--- src/rtl/mode_sequencer.sv ---
// rtl/mode_sequencer.sv - button conditioning, mode register, set-time sequencing and 1 Hz tick enable
// Optional build macro MODE_LONGPRESS_EN: long mid press jumps to mode 0, short press advances on release.
module mode_sequencer #(
  parameter int unsigned CLK_HZ           = 100000000,
  parameter int unsigned DEBOUNCE_CYCLES  = 2500000,
  parameter int unsigned REPEAT_DELAY     = 50000000,
  parameter int unsigned REPEAT_RATE      = 10000000,
  parameter int unsigned NUM_MODES        = 4,
  parameter int unsigned LONGPRESS_CYCLES = 200000000
) (
  input  logic       clk,
  input  logic       rst,
  input  logic       button_mid,
  input  logic       button_l,
  input  logic       button_r,
  input  logic       button_up,
  input  logic       button_down,
  output logic [3:0] mode,
  output logic       nav_l,
  output logic       nav_r,
  output logic       inc,
  output logic       dec,
  output logic       set_lock,
  output logic       load_time,
  output logic       tick_1hz
);

  localparam int NB = 5;
  localparam int BM = 0;
  localparam int BL = 1;
  localparam int BR = 2;
  localparam int BU = 3;
  localparam int BD = 4;

  localparam logic [31:0] DB_LAST    = 32'(DEBOUNCE_CYCLES - 1);
  localparam logic [31:0] REP_LAST   = 32'(REPEAT_DELAY - 1);
  localparam logic [31:0] REP_RELOAD = 32'(REPEAT_DELAY - REPEAT_RATE);
  localparam logic [31:0] TICK_LAST  = 32'(CLK_HZ - 1);
  localparam logic [3:0]  MODE_LAST  = 4'(NUM_MODES - 1);

  logic [NB-1:0] w_raw;
  logic [NB-1:0] r_sync1;
  logic [NB-1:0] r_sync2;
  logic [NB-1:0] r_stable;
  logic [NB-1:0] r_stable_d;
  logic [31:0]   r_db_cnt [NB];
  logic [NB-1:0] w_rise;

  assign w_raw  = {button_down, button_up, button_r, button_l, button_mid};
  assign w_rise = r_stable & ~r_stable_d;

  always_ff @(posedge clk) begin
    if (rst) begin
      r_sync1    <= '0;
      r_sync2    <= '0;
      r_stable   <= '0;
      r_stable_d <= '0;
      for (int i = 0; i < NB; i++) r_db_cnt[i] <= '0;
    end else begin
      r_sync1    <= w_raw;
      r_sync2    <= r_sync1;
      r_stable_d <= r_stable;
      for (int i = 0; i < NB; i++) begin
        if (r_sync2[i] == r_stable[i]) begin
          r_db_cnt[i] <= '0;
        end else if (r_db_cnt[i] == DB_LAST) begin
          r_db_cnt[i] <= '0;
          r_stable[i] <= ~r_stable[i];
        end else begin
          r_db_cnt[i] <= r_db_cnt[i] + 32'd1;
        end
      end
    end
  end

  // Hold counters count from the press-pulse cycle; reloading keeps the repeat cadence without a modulo.
  logic        w_both;
  logic        w_run_up;
  logic        w_run_dn;
  logic        w_rep_up;
  logic        w_rep_dn;
  logic [31:0] r_hold_up;
  logic [31:0] r_hold_dn;

  assign w_both   = r_stable[BU] & r_stable[BD];
  assign w_run_up = r_stable[BU] & r_stable_d[BU] & ~w_both;
  assign w_run_dn = r_stable[BD] & r_stable_d[BD] & ~w_both;
  assign w_rep_up = w_run_up && (r_hold_up == REP_LAST);
  assign w_rep_dn = w_run_dn && (r_hold_dn == REP_LAST);

  always_ff @(posedge clk) begin
    if (rst || !w_run_up)  r_hold_up <= '0;
    else if (w_rep_up)     r_hold_up <= REP_RELOAD;
    else                   r_hold_up <= r_hold_up + 32'd1;
  end

  always_ff @(posedge clk) begin
    if (rst || !w_run_dn)  r_hold_dn <= '0;
    else if (w_rep_dn)     r_hold_dn <= REP_RELOAD;
    else                   r_hold_dn <= r_hold_dn + 32'd1;
  end

  logic w_adv;
  logic w_jump;

`ifdef MODE_LONGPRESS_EN
  localparam logic [31:0] LP_LAST = 32'(LONGPRESS_CYCLES - 1);
  logic [31:0] r_lp_cnt;
  logic        r_lp_fired;
  logic        w_fall_mid;

  assign w_fall_mid = ~r_stable[BM] & r_stable_d[BM];
  assign w_jump     = r_stable[BM] & ~r_lp_fired & (r_lp_cnt == LP_LAST);
  // A press that already triggered the long-press jump must not also advance on release.
  assign w_adv      = w_fall_mid & ~r_lp_fired;

  always_ff @(posedge clk) begin
    if (rst || !r_stable[BM]) begin
      r_lp_cnt   <= '0;
      r_lp_fired <= 1'b0;
    end else if (w_jump) begin
      r_lp_fired <= 1'b1;
    end else if (!r_lp_fired) begin
      r_lp_cnt <= r_lp_cnt + 32'd1;
    end
  end
`else
  assign w_adv  = w_rise[BM];
  assign w_jump = 1'b0;
`endif

  logic r_l_p;
  logic r_r_p;
  logic r_up_p;
  logic r_dn_p;
  logic r_adv_p;
  logic r_jump_p;

  always_ff @(posedge clk) begin
    if (rst) begin
      r_l_p    <= 1'b0;
      r_r_p    <= 1'b0;
      r_up_p   <= 1'b0;
      r_dn_p   <= 1'b0;
      r_adv_p  <= 1'b0;
      r_jump_p <= 1'b0;
    end else begin
      r_l_p    <= w_rise[BL];
      r_r_p    <= w_rise[BR];
      r_up_p   <= ~w_both & (w_rise[BU] | w_rep_up);
      r_dn_p   <= ~w_both & (w_rise[BD] | w_rep_dn);
      r_adv_p  <= w_adv;
      r_jump_p <= w_jump;
    end
  end

  logic [3:0] r_mode;
  logic [3:0] w_mode_next;
  logic       r_load;

  assign w_mode_next = (r_mode == MODE_LAST) ? 4'd0 : r_mode + 4'd1;

  always_ff @(posedge clk) begin
    if (rst) begin
      r_mode <= 4'd1;
      r_load <= 1'b0;
    end else begin
      r_load <= 1'b0;
      if (r_jump_p) begin
        r_mode <= 4'd0;
      end else if (r_adv_p) begin
        r_mode <= w_mode_next;
        r_load <= (r_mode == 4'd0) && (w_mode_next == 4'd1);
      end
    end
  end

  logic        w_lock;
  logic [31:0] r_pre_cnt;
  logic        r_tick;

  assign w_lock = (r_mode == 4'd0);

  // Held at 0 while editing so the first tick lands a full period after load_time.
  always_ff @(posedge clk) begin
    if (rst || w_lock) begin
      r_pre_cnt <= '0;
      r_tick    <= 1'b0;
    end else if (r_pre_cnt == TICK_LAST) begin
      r_pre_cnt <= '0;
      r_tick    <= 1'b1;
    end else begin
      r_pre_cnt <= r_pre_cnt + 32'd1;
      r_tick    <= 1'b0;
    end
  end

  logic w_mid_evt;
  assign w_mid_evt = r_adv_p | r_jump_p;

  assign mode      = r_mode;
  assign set_lock  = w_lock;
  assign load_time = r_load;
  assign nav_l     = r_l_p  & ~w_mid_evt;
  assign nav_r     = r_r_p  & ~w_mid_evt;
  assign inc       = r_up_p & ~w_mid_evt;
  assign dec       = r_dn_p & ~w_mid_evt;
  assign tick_1hz  = r_tick & ~w_lock;

endmodule

--- config.mk ---
export PLATFORM = ihp-sg13g2
export DESIGN_NAME = mode_sequencer
export DESIGN_NICKNAME = d
export VERILOG_FILES = /design/src/rtl/mode_sequencer.sv
export SDC_FILE = /design/constraint.sdc
export NUM_CORES = 1
export LEC_CHECK = 0
export ABC_AREA = 1
export BUFFER_PORTS_ARGS = -buffer_cell sg13g2_buf_4
export CORE_UTILIZATION = 60
export CTS_CLUSTER_DIAMETER = 120
export CTS_CLUSTER_SIZE = 5
export DETAILED_ROUTE_END_ITERATION = 6
export HOLD_SLACK_MARGIN = 0.1
export PLACE_DENSITY = 0.84
export SYNTH_ARGS = -nofsm -noshare
export SYNTH_HDL_FRONTEND = slang
export SYNTH_SLANG_ARGS = --single-unit
--- constraint.sdc ---
create_clock -name clk -period 3.87 [get_ports clk]
set_clock_uncertainty 0.15 [all_clocks]
set_input_delay 0 -clock clk [delete_from_list [all_inputs] [get_ports clk]]
set_output_delay 0 -clock clk [all_outputs]
set_load 0.02 [all_outputs]
==> results of run 1 <==
## registers in the layout, summed over array words and instances, names as in the netlist, 4 cells and up
| register | cells |
|---|---|
| r_stable | 5 |
| r_sync1 | 5 |
| r_db_cnt | 160 |
| r_pre_cnt | 32 |
| r_sync2 | 5 |
| r_hold_dn | 32 |
| r_hold_up | 32 |
| mode | 4 |
| r_stable_d | 5 |
## power by group through the flow
stage	logic, mW	clock network [mW]	registers, mW
2_1_floorplan	0.0456	0	4.06
3_3_place_gp	0.0567	0	4.06
3_5_place_dp	0.0573	0	4.06
4_1_cts	0.0674	4.16	4.03
5_1_grt	0.0859	4.29	4.03
6_report	0.0743	4.14	4.03
## stage by stage
| step | util [%] | power (mW) |
|---|---|---|
| 6_report | 77.6 | 8.25 |
| 4_1_cts | 77.6 | 8.26 |
| 2_1_floorplan | - | 4.11 |
| 3_3_place_gp | 67.6 | 4.12 |
| 3_5_place_dp | 67.6 | 4.12 |
| 5_1_grt | 77.6 | 8.41 |
## Yosys cell counts, types with 7 or more instances
library cell  count
nand2_1         133
nand2b_1          7
dfrbpq_1        287
nor2b_2          12
inv_1           234
nand2_2          10
nor4_1           39
nor3_1          240
nor2b_1          39
buf_1            30
nor3_2           32
and3_1            7
xnor2_1           9
o21ai_1          19
nor2_1          310
nand3_1          36
nand4_1          50
a21oi_1          33
## logic make-up (layout without fill, tap and decap cells)
kind of cell | after synthesis | count (layout) | synth area share [%]
and+or+nand+nor | 929 | 929 | 33.3
DFF | 287 | 287 | 57.7
buffers and inverters | 265 | 386 | 6.16
AOI/OAI and AO/OA | 55 | 55 | 2.09
xor gates and xnor gates | 12 | 12 | 0.715
other | 1 | 287 | 0.0298
## metal layers
| metal | wire (µm) | global-route usage, % | vias up |
|---|---|---|---|
| Metal4 | 1230 | 0.147 | 2 |
| Metal5 | 4 | 0 | - |
| Metal3 | 14200 | 12.8 | 228 |
| Metal1 | - | - | 5807 |
| Metal2 | 22300 | 24.9 | 4648 |
## placed cells by master, fill, tap and decap left out
cell	count
a21o_1	3
a21oi_1	33
and2_1	6
and3_1	7
buf_1	36
buf_16	80
buf_4	17
buf_8	2
dfrbpq_1	287
dlygate4sd3_1	17
inv_1	234
nand2_1	133
nand2_2	10
nand2b_1	7
nand2b_2	1
nand3_1	36
nand3b_1	1
nand4_1	50
nor2_1	310
nor2_2	6
nor2b_1	39
nor2b_2	12
nor3_1	240
nor3_2	32
nor4_1	39
o21ai_1	19
tiehi	287
xnor2_1	9
xor2_1	3
## final timing paths
kind | cells after the start | slack [ns] | endpoint | start
worst min register to register | 1 | 0.10 | r_l_p$_SDFF_PP0_ | r_stable_d[1]$_SDFF_PP0_
worst min-delay path | 1 | 0.10 | r_l_p$_SDFF_PP0_ | r_stable_d[1]$_SDFF_PP0_
worst max register to register | 19 | 0.88 | r_hold_up[27]$_SDFF_PP0_ | r_hold_up[0]$_SDFF_PP0_
worst max-delay path | 19 | 0.88 | r_hold_up[27]$_SDFF_PP0_ | r_hold_up[0]$_SDFF_PP0_
## layout make-up
cell class	count	area, µm²
clock buffers	82	3680
fillers	1551	8850
inverters	234	1270
multi-input cells	996	8810
flip-flops and latches	287	14100
tie cells	287	2080
repair buffers	70	786
## worst max-delay path: stages (launching register included)
cell and delay, ns:
dfrbpq_1 0.19, nand2_1 0.09, nor2b_2 0.09, nand2_2 0.07, nor2b_2 0.09, nand3_1 0.15, nor2b_2 0.11, nand2_2 0.08
nor2_1 0.14, nand3_1 0.20, nor3_2 0.16, nand4_1 0.26, nor3_2 0.20, nand4_1 0.21, nor3_2 0.24, buf_1 0.16
nand2_1 0.08, inv_1 0.06, nor2_1 0.04, nor3_1 0.07
## what timing repair did
action                    in CTS  in global routing
hold endpoints to repair      65                  0
hold buffers                  17                  0
setup buffers                  0                  0
==> reports/metrics.yaml, run 1 <==
hold_violations: 0
violations: "max-fanout violations"
port_buffers: 17
comb_power_share_pct: 0.9
drtAntennaViolNets: 0
endpoint_kind: "register"
powerDensity_nw_per_um2: 269
p_int_mw: 7.08
timing.final.crit_share_pct: 77.2
cts_tree: "built"
required_ns: 3.98
clkTransAtPathRegs_ns: 0.02
holdWs_ns: 0.102
synth_seq_cells: 287
peakVddDrop_v: 0.00590
cts_inserted_buffers: 75
grt_pass1_vias: 10854
viasPerCell: 5.46
synth_seq_area_share_pct: 57.7
drt-initial-drc-count: 722
avgSynthCellArea_um2: 15.7
worstMarginPinSlew_ns: 0.489
areaGrowthSynthToFinish_pct: 25.9
setup_viol: 0
die_w_um: 237
drt-total-wl_um: 37700
via_count: 10685
fin_ws_ns: 0.883
grt_usage_pct: 9.15
fp.coreArea_um2: 39500
hpwl_um: 25300
io_pins: 18
start_util_pct: 61.7
diodes: 0
synth_top_area_share_pct: 57.7
cts_htree_levels: 4
nNetsFinal: 1958
switchingPower_mw: 1.17
fin_crit_ns: 2.99
sequentialPowerShare_pct: 48.9
drive_above_1_share_pct: 8.18
arrival_ns: 3.09
dieArea_um2: 56000
clk_latency_ns: 0.39
grt_pass1_wl_um: 63300
first_pass_iters: 5
hold_path_class: "register to register"
swShare_pct: 14.2
slew_headroom_pct: 80.5
cap_violations: 0
yosysTopAreaCell: "dfrbpq_1"
drcViolationCount: 0
worstSetupPathType: "register to register"
cp-start-kind: "register"
synth.distinct_cells: 26
maxSlewViolCount: 0
die_h_um: 237
drv_fanout: 1
dp.cells: 1857
synthTopCellsByArea: "dfrbpq_1, nor2_1, nor3_1"
yosysWarnings: 1
antenna_found_initial: 0
stdcell_count: 1956
tapCellCount: 0
status: "finished with violations"
clock_power_share_pct: 50.2
cts_root_buf: "buf_8"
rsz0062_at_grt: "no"
placed_cell_area_um2: 26700
grt_max_degree: 17
dominantRegCellSynth: "dfrbpq_1"
cts.sinks: 287
design_area_um2: 30700
cp_max_fo: 8
rows: 52
cts_resized: 0
p_leak_nw: 763
fmax_mhz: 335
tns_ns: 0
pre_cts_ws_ns: 1.10
place.gp.congestion: 0.449
wl_per_cell_um: 19.3
clk_path_buf_depth: 3
overflow: 0
synth_area_um2: 24400
syn_inst: 1549
Note: power is estimated with default switching activity, not from simulation.
==> inputs of run 2 (changes only) <==
--- a/config.mk
+++ b/config.mk
@@ -7,12 +7,12 @@
 export LEC_CHECK = 0
 export ABC_AREA = 1
 export BUFFER_PORTS_ARGS = -buffer_cell sg13g2_buf_4
-export CORE_UTILIZATION = 60
+export CORE_UTILIZATION = 55
 export CTS_CLUSTER_DIAMETER = 120
 export CTS_CLUSTER_SIZE = 5
 export DETAILED_ROUTE_END_ITERATION = 6
 export HOLD_SLACK_MARGIN = 0.1
-export PLACE_DENSITY = 0.84
+export PLACE_DENSITY = 0.81
 export SYNTH_ARGS = -nofsm -noshare
 export SYNTH_HDL_FRONTEND = slang
 export SYNTH_SLANG_ARGS = --single-unit
==> constraint.sdc (replaced) <==
create_clock -name clk -period 2.6 [get_ports clk]
set_clock_uncertainty 0.15 [all_clocks]
set_input_delay 0 -clock clk [delete_from_list [all_inputs] [get_ports clk]]
set_output_delay 0 -clock clk [all_outputs]
set_load 0.02 [all_outputs]
==> run 2 against run 1 <==
- the flow finishes with violations (max-fanout violations, negative setup slack)
- critical path depth rose by 12
- maximum frequency rose by 12%
- critical path type unchanged
- via count rose by 7.4%
- count of clock-buffer cells in the layout did not move
- hold slack improved by 0.00080 ns
- register-to-register slack got worse by 0.96 ns
==> reports/metrics.yaml, run 2 (synthesized netlist as in run 1, its figures left out) <==
cts_htree_levels: 4
dieArea_um2: 60300
num-fill-cells: 1820
maxSlewViolCount: 0
setup_viol: 5
cts_tree: "built"
peakVddDrop_v: 0.00931
viasPerCell: 5.45
die_h_um: 246
diodes: 0
slew_headroom_pct: 85.5
via_count: 11476
fp.coreArea_um2: 43700
cts_inserted_buffers: 75
endpoint_kind: "register"
violations: "max-fanout violations, negative setup slack"
cts_root_buf: "buf_8"
fin_ws_ns: -0.0755
clk_path_buf_depth: 3
critPathBufInv: 26
final_common_cell: "nor2_1"
port_buffers: 17
cts.sinks: 287
first_pass_iters: 5
drtAntennaViolNets: 0
drv_fanout: 1
rsz0062_at_grt: "yes"
timing.final.crit_share_pct: 103
placed_cell_area_um2: 26900
holdWs_ns: 0.103
io_pins: 18
design_area_um2: 31900
pre_cts_ws_ns: -0.0551
antenna_found_initial: 0
seqCellArea_um2: 14100
required_ns: 2.69
die_w_um: 246
drcViolationCount: 0
hpwl_um: 26000
cp-start-kind: "register"
drive_above_1_share_pct: 9.41
p_leak_nw: 967
worstSetupPathType: "register to register"
cp_max_fo: 3
clk_latency_ns: 0.39
hold_path_class: "register to register"
hold_violations: 0
drt-initial-drc-count: 655
wl_per_cell_um: 19.1
fmax_mhz: 374
cpLargestDelayFamily: "buffers and inverters"
fin_crit_ns: 2.68
arrival_ns: 2.77
powerDensity_nw_per_um2: 386
worst_path_largest_cell_delay_ns: 0.19
status: "finished with violations"
regMostFlops: "r_db_cnt"
clkTransAtPathRegs_ns: 0.02
nNetsFinal: 2107
grt_pass1_wl_um: 62300
grt_max_degree: 17
final_cell_mix: "nor2_1, tiehi, dfrbpq_1"
overflow: 0
place.gp.congestion: 0.454
worstMarginPinSlew_ns: 0.363
cp_slowest_cell: "dfrbpq_2"
drt-total-wl_um: 40300
largest_reg_flops: 160
tapCellCount: 0
multi_input_area_um2: 8880
cpMostUsedCell: "buf_1"
cap_violations: 0
areaGrowthSynthToFinish_pct: 30.7
rows: 55
start_util_pct: 55.8
grt_usage_pct: 8.26
grt_pass1_vias: 10537
## run 2: area by class of cell
cell class                 instances  area share (%)
clock buffer                      82            11.5
sequential                       287            44.2
tie                              287            6.54
multi-input combinational        996            27.9
inverter                         234            4.00
timing repair buffer             219            5.85
## run 2: metal layers
layer / share of wire [%] / GRT usage, % / vias to the layer above / routed length (µm)
Metal1: - / - / 6115 / -
Metal2: 59 / 23.2 / 5014 / 23600
Metal3: 37 / 11.1 / 347 / 14800
Metal4: 4.7 / 0.115 / 0 / 1900
Metal5: 0 / 0 / - / 0
## run 2: stage by stage
step	util (%)	TNS (ns)	total power, mW	cells
finish	72.9	-0.254	12.3	2105
floorplan	-	0	6.11	1835
CTS	70.6	-0.00952	12.3	1982
global route	72.9	-3.44	12.5	2105
detailed placement	61.5	-0.167	6.13	1875
global placement	61.5	0	6.13	1875
## run 2: worst paths after layout
check,start,slack (ns),cells past startpoint,end
max,r_hold_up[0]$_SDFF_PP0_,-0.08,31,r_hold_up[4]$_SDFF_PP0_
min,r_stable_d[0]$_SDFF_PP0_,0.10,1,r_adv_p$_SDFF_PP0_
max reg2reg,r_hold_up[0]$_SDFF_PP0_,-0.08,31,r_hold_up[4]$_SDFF_PP0_
min reg2reg,r_stable_d[0]$_SDFF_PP0_,0.10,1,r_adv_p$_SDFF_PP0_
## run 2: power breakdown
group / internal (mW) / total [mW] / switching (mW)
Combinational: 0.0276 / 0.111 / 0.0833
Sequential: 6.00 / 6.01 / 0.00481
Clock: 4.51 / 6.16 / 1.66
Total: 10.5 / 12.3 / 1.74
## run 2: repair_timing
action | CTS | global route
hold buffers | 15 | 0
pin swaps | 12 | 63
setup buffers | 10 | 123
endpoints found under the hold margin | 54 | 0
setup endpoints to repair | 9 | 55
resized for setup | 0 | 34
==> inputs of run 3 (changes only) <==
--- a/config.mk
+++ b/config.mk
@@ -13,6 +13,7 @@
 export DETAILED_ROUTE_END_ITERATION = 6
 export HOLD_SLACK_MARGIN = 0.1
 export PLACE_DENSITY = 0.81
+export SETUP_SLACK_MARGIN = 0.05
 export SYNTH_ARGS = -nofsm -noshare
 export SYNTH_HDL_FRONTEND = slang
 export SYNTH_SLANG_ARGS = --single-unit
==> run 3 against run 2 <==
- critical path depth shrank 17
- critical endpoint is now r_db_cnt[1][31]$_SDFF_PN0_
- clock power is essentially flat
- first-iteration DRC count grew 7.3%
- via count shrank 0.90%
- register-to-register slack gained 0.09 ns
- the run ends with max-fanout violations unresolved
==> reports/metrics.yaml, run 3 (synthesized netlist as in run 1, its figures left out) <==
status: "finished with violations"
dp.cells: 1875
clk_path_buf_depth: 3
seqCellArea_um2: 14100
fmax_mhz: 387
final_common_cell: "nor2_1"
use_metal4_pct: 0.0934
grt_pass1_wl_um: 62700
rows: 55
drtAntennaViolNets: 0
die_h_um: 246
io_pins: 18
fp.coreArea_um2: 43700
cp_max_fo: 5
timing.final.crit_share_pct: 99.3
multi_input_area_um2: 8900
clk_latency_ns: 0.39
overflow: 0
drcViolationCount: 0
peakVddDrop_v: 0.00935
diodes: 0
cap_violations: 0
cpMostUsedCell: "nor3_2"
drive_above_1_share_pct: 9.54
slew_headroom_pct: 85.5
critPathBufInv: 1
tapCellCount: 0
drt-total-wl_um: 39700
wl_per_cell_um: 19.0
placed_cell_area_um2: 26900
start_util_pct: 55.8
viasPerCell: 5.45
final_cell_mix: "nor2_1, tiehi, dfrbpq_1"
antenna_found_initial: 0
tns_ns: 0
grt.metal3_usage_pct: 11.1
cpLargestDelayFamily: "simple AND/OR/NAND/NOR gates"
path_cells: "nand3_1, nor3_2, nand4_1, nor3_2, nand4_1, buf_2, nor3_2, nand4_1, nor3_2, nand4_1, nor3_2, nand3_1, nand2b_2, nor2b_2"
port_buffers: 17
first_pass_iters: 5
worst_path_largest_cell_delay_ns: 0.21
clkTransAtPathRegs_ns: 0.02
worstHoldPathCells: 1
powerDensity_nw_per_um2: 387
cts_htree_levels: 4
drv_fanout: 1
maxSlewViolCount: 0
cp_slowest_cell: "nand4_1"
cts_inserted_buffers: 75
cts_tree: "built"
grt_max_degree: 17
cp-start-kind: "register"
ff2ff_path_depth: 14
hpwl_um: 26000
grt_pass1_vias: 10587
cts.sinks: 287
place.gp.congestion: 0.454
violations: "max-fanout violations"
fin_crit_ns: 2.58
required_ns: 2.71
drt-initial-drc-count: 703
arrival_ns: 2.70
worstSetupPathType: "register to register"
dieArea_um2: 60300
stdcell_count: 2087
min_to: "r_adv_p$_SDFF_PP0_"
worstMarginPinSlew_ns: 0.363
design_area_um2: 31700
die_w_um: 246
nNetsFinal: 2089
hold_violations: 0
r2r_slack_ns: 0.02
regMostFlops: "r_db_cnt"
grt_usage_pct: 8.30
cts_root_buf: "buf_8"
rsz0062_at_grt: "yes"
areaGrowthSynthToFinish_pct: 30.2
r2r-start: "r_db_cnt[1][1]$_SDFF_PN0_"
grt_busiest_layer: "Metal2"
via_count: 11373
metal2_usage_pct: 23.3
num-fill-cells: 1827
p_leak_nw: 971
setup_viol: 0
reg2reg_to: "r_db_cnt[1][31]$_SDFF_PN0_"
hold_start: "r_stable_d[0]$_SDFF_PP0_"
largest_reg_flops: 160
endpoint_kind: "register"
hold_path_class: "register to register"
==> run 3: cell count changes in the layout (fill, tap and decap cells not counted), sizes merged <==
cell and delta:
buf -18
==> run 3: per-layer routing <==
layer | wire, µm | vias to the layer above
Metal1 | - | 6083
Metal3 | 14600 | 323
Metal4 | 1790 | 2
Metal2 | 23300 | 4965
Metal5 | 8 | -
==> run 3: repair_timing <==
action / CTS / global route
resized for setup: 1 / 34
setup buffers: 19 / 96
endpoints found under the setup margin: 14 / 57
endpoints found under the hold margin: 54 / 0
pin swaps: 17 / 63
hold buffers: 15 / 0
==> run 3: worst reg2reg max path, delay by kind of cell, from the launching register on <==
family	cells	stage delay [ns]
simple gates	13	2.01
flops	1	0.19
buf+inv	1	0.12
==> run 3: worst max-delay path by stage <==
stage               cells after the start                 startpoint  slack [ns]                         end
floorplan                              24    r_hold_dn[0]$_SDFF_PP0_        0.32    r_hold_dn[30]$_SDFF_PP0_
global placement                       13  r_db_cnt[1][0]$_SDFF_PN0_        0.15  r_db_cnt[1][31]$_SDFF_PN0_
detailed placement                     17    r_hold_up[0]$_SDFF_PP0_       -0.06    r_hold_up[31]$_SDFF_PP0_
CTS                                    13  r_db_cnt[1][0]$_SDFF_PN0_        0.06  r_db_cnt[1][31]$_SDFF_PN0_
global route                           13  r_db_cnt[3][0]$_SDFF_PN0_       -0.23  r_db_cnt[3][31]$_SDFF_PN0_
finish                                 14  r_db_cnt[1][1]$_SDFF_PN0_        0.02  r_db_cnt[1][31]$_SDFF_PN0_
==> run 3: final cells by class <==
class,count,share of cell area (%)
sequential,287,44.3
multi-input combinational,996,28.0
clock buffer,82,11.6
tie,287,6.56
timing repair buffer,201,5.45
inverter,234,4.02
==> run 3: power breakdown <==
| part | internal, mW | total [mW] | switching [mW] |
|---|---|---|---|
| Combinational | 0.0283 | 0.113 | 0.0843 |
| Sequential | 6.00 | 6.01 | 0.00444 |
| Clock | 4.51 | 6.17 | 1.66 |
==> run 3: metrics by stage <==
step / util [%] / total power [mW] / setup slack (ns) / hold WS [ns]
6_report: 72.6 / 12.3 / 0.0170 / 0.103
5_1_grt: 72.6 / 12.5 / -0.228 / 0.117
4_1_cts: 70.8 / 12.3 / 0.0596 / 0.103
3_5_place_dp: 61.5 / 6.13 / -0.0551 / 0.00355
3_3_place_gp: 61.5 / 6.13 / 0.148 / 0.00718
2_1_floorplan: - / 6.11 / 0.320 / -0.0599
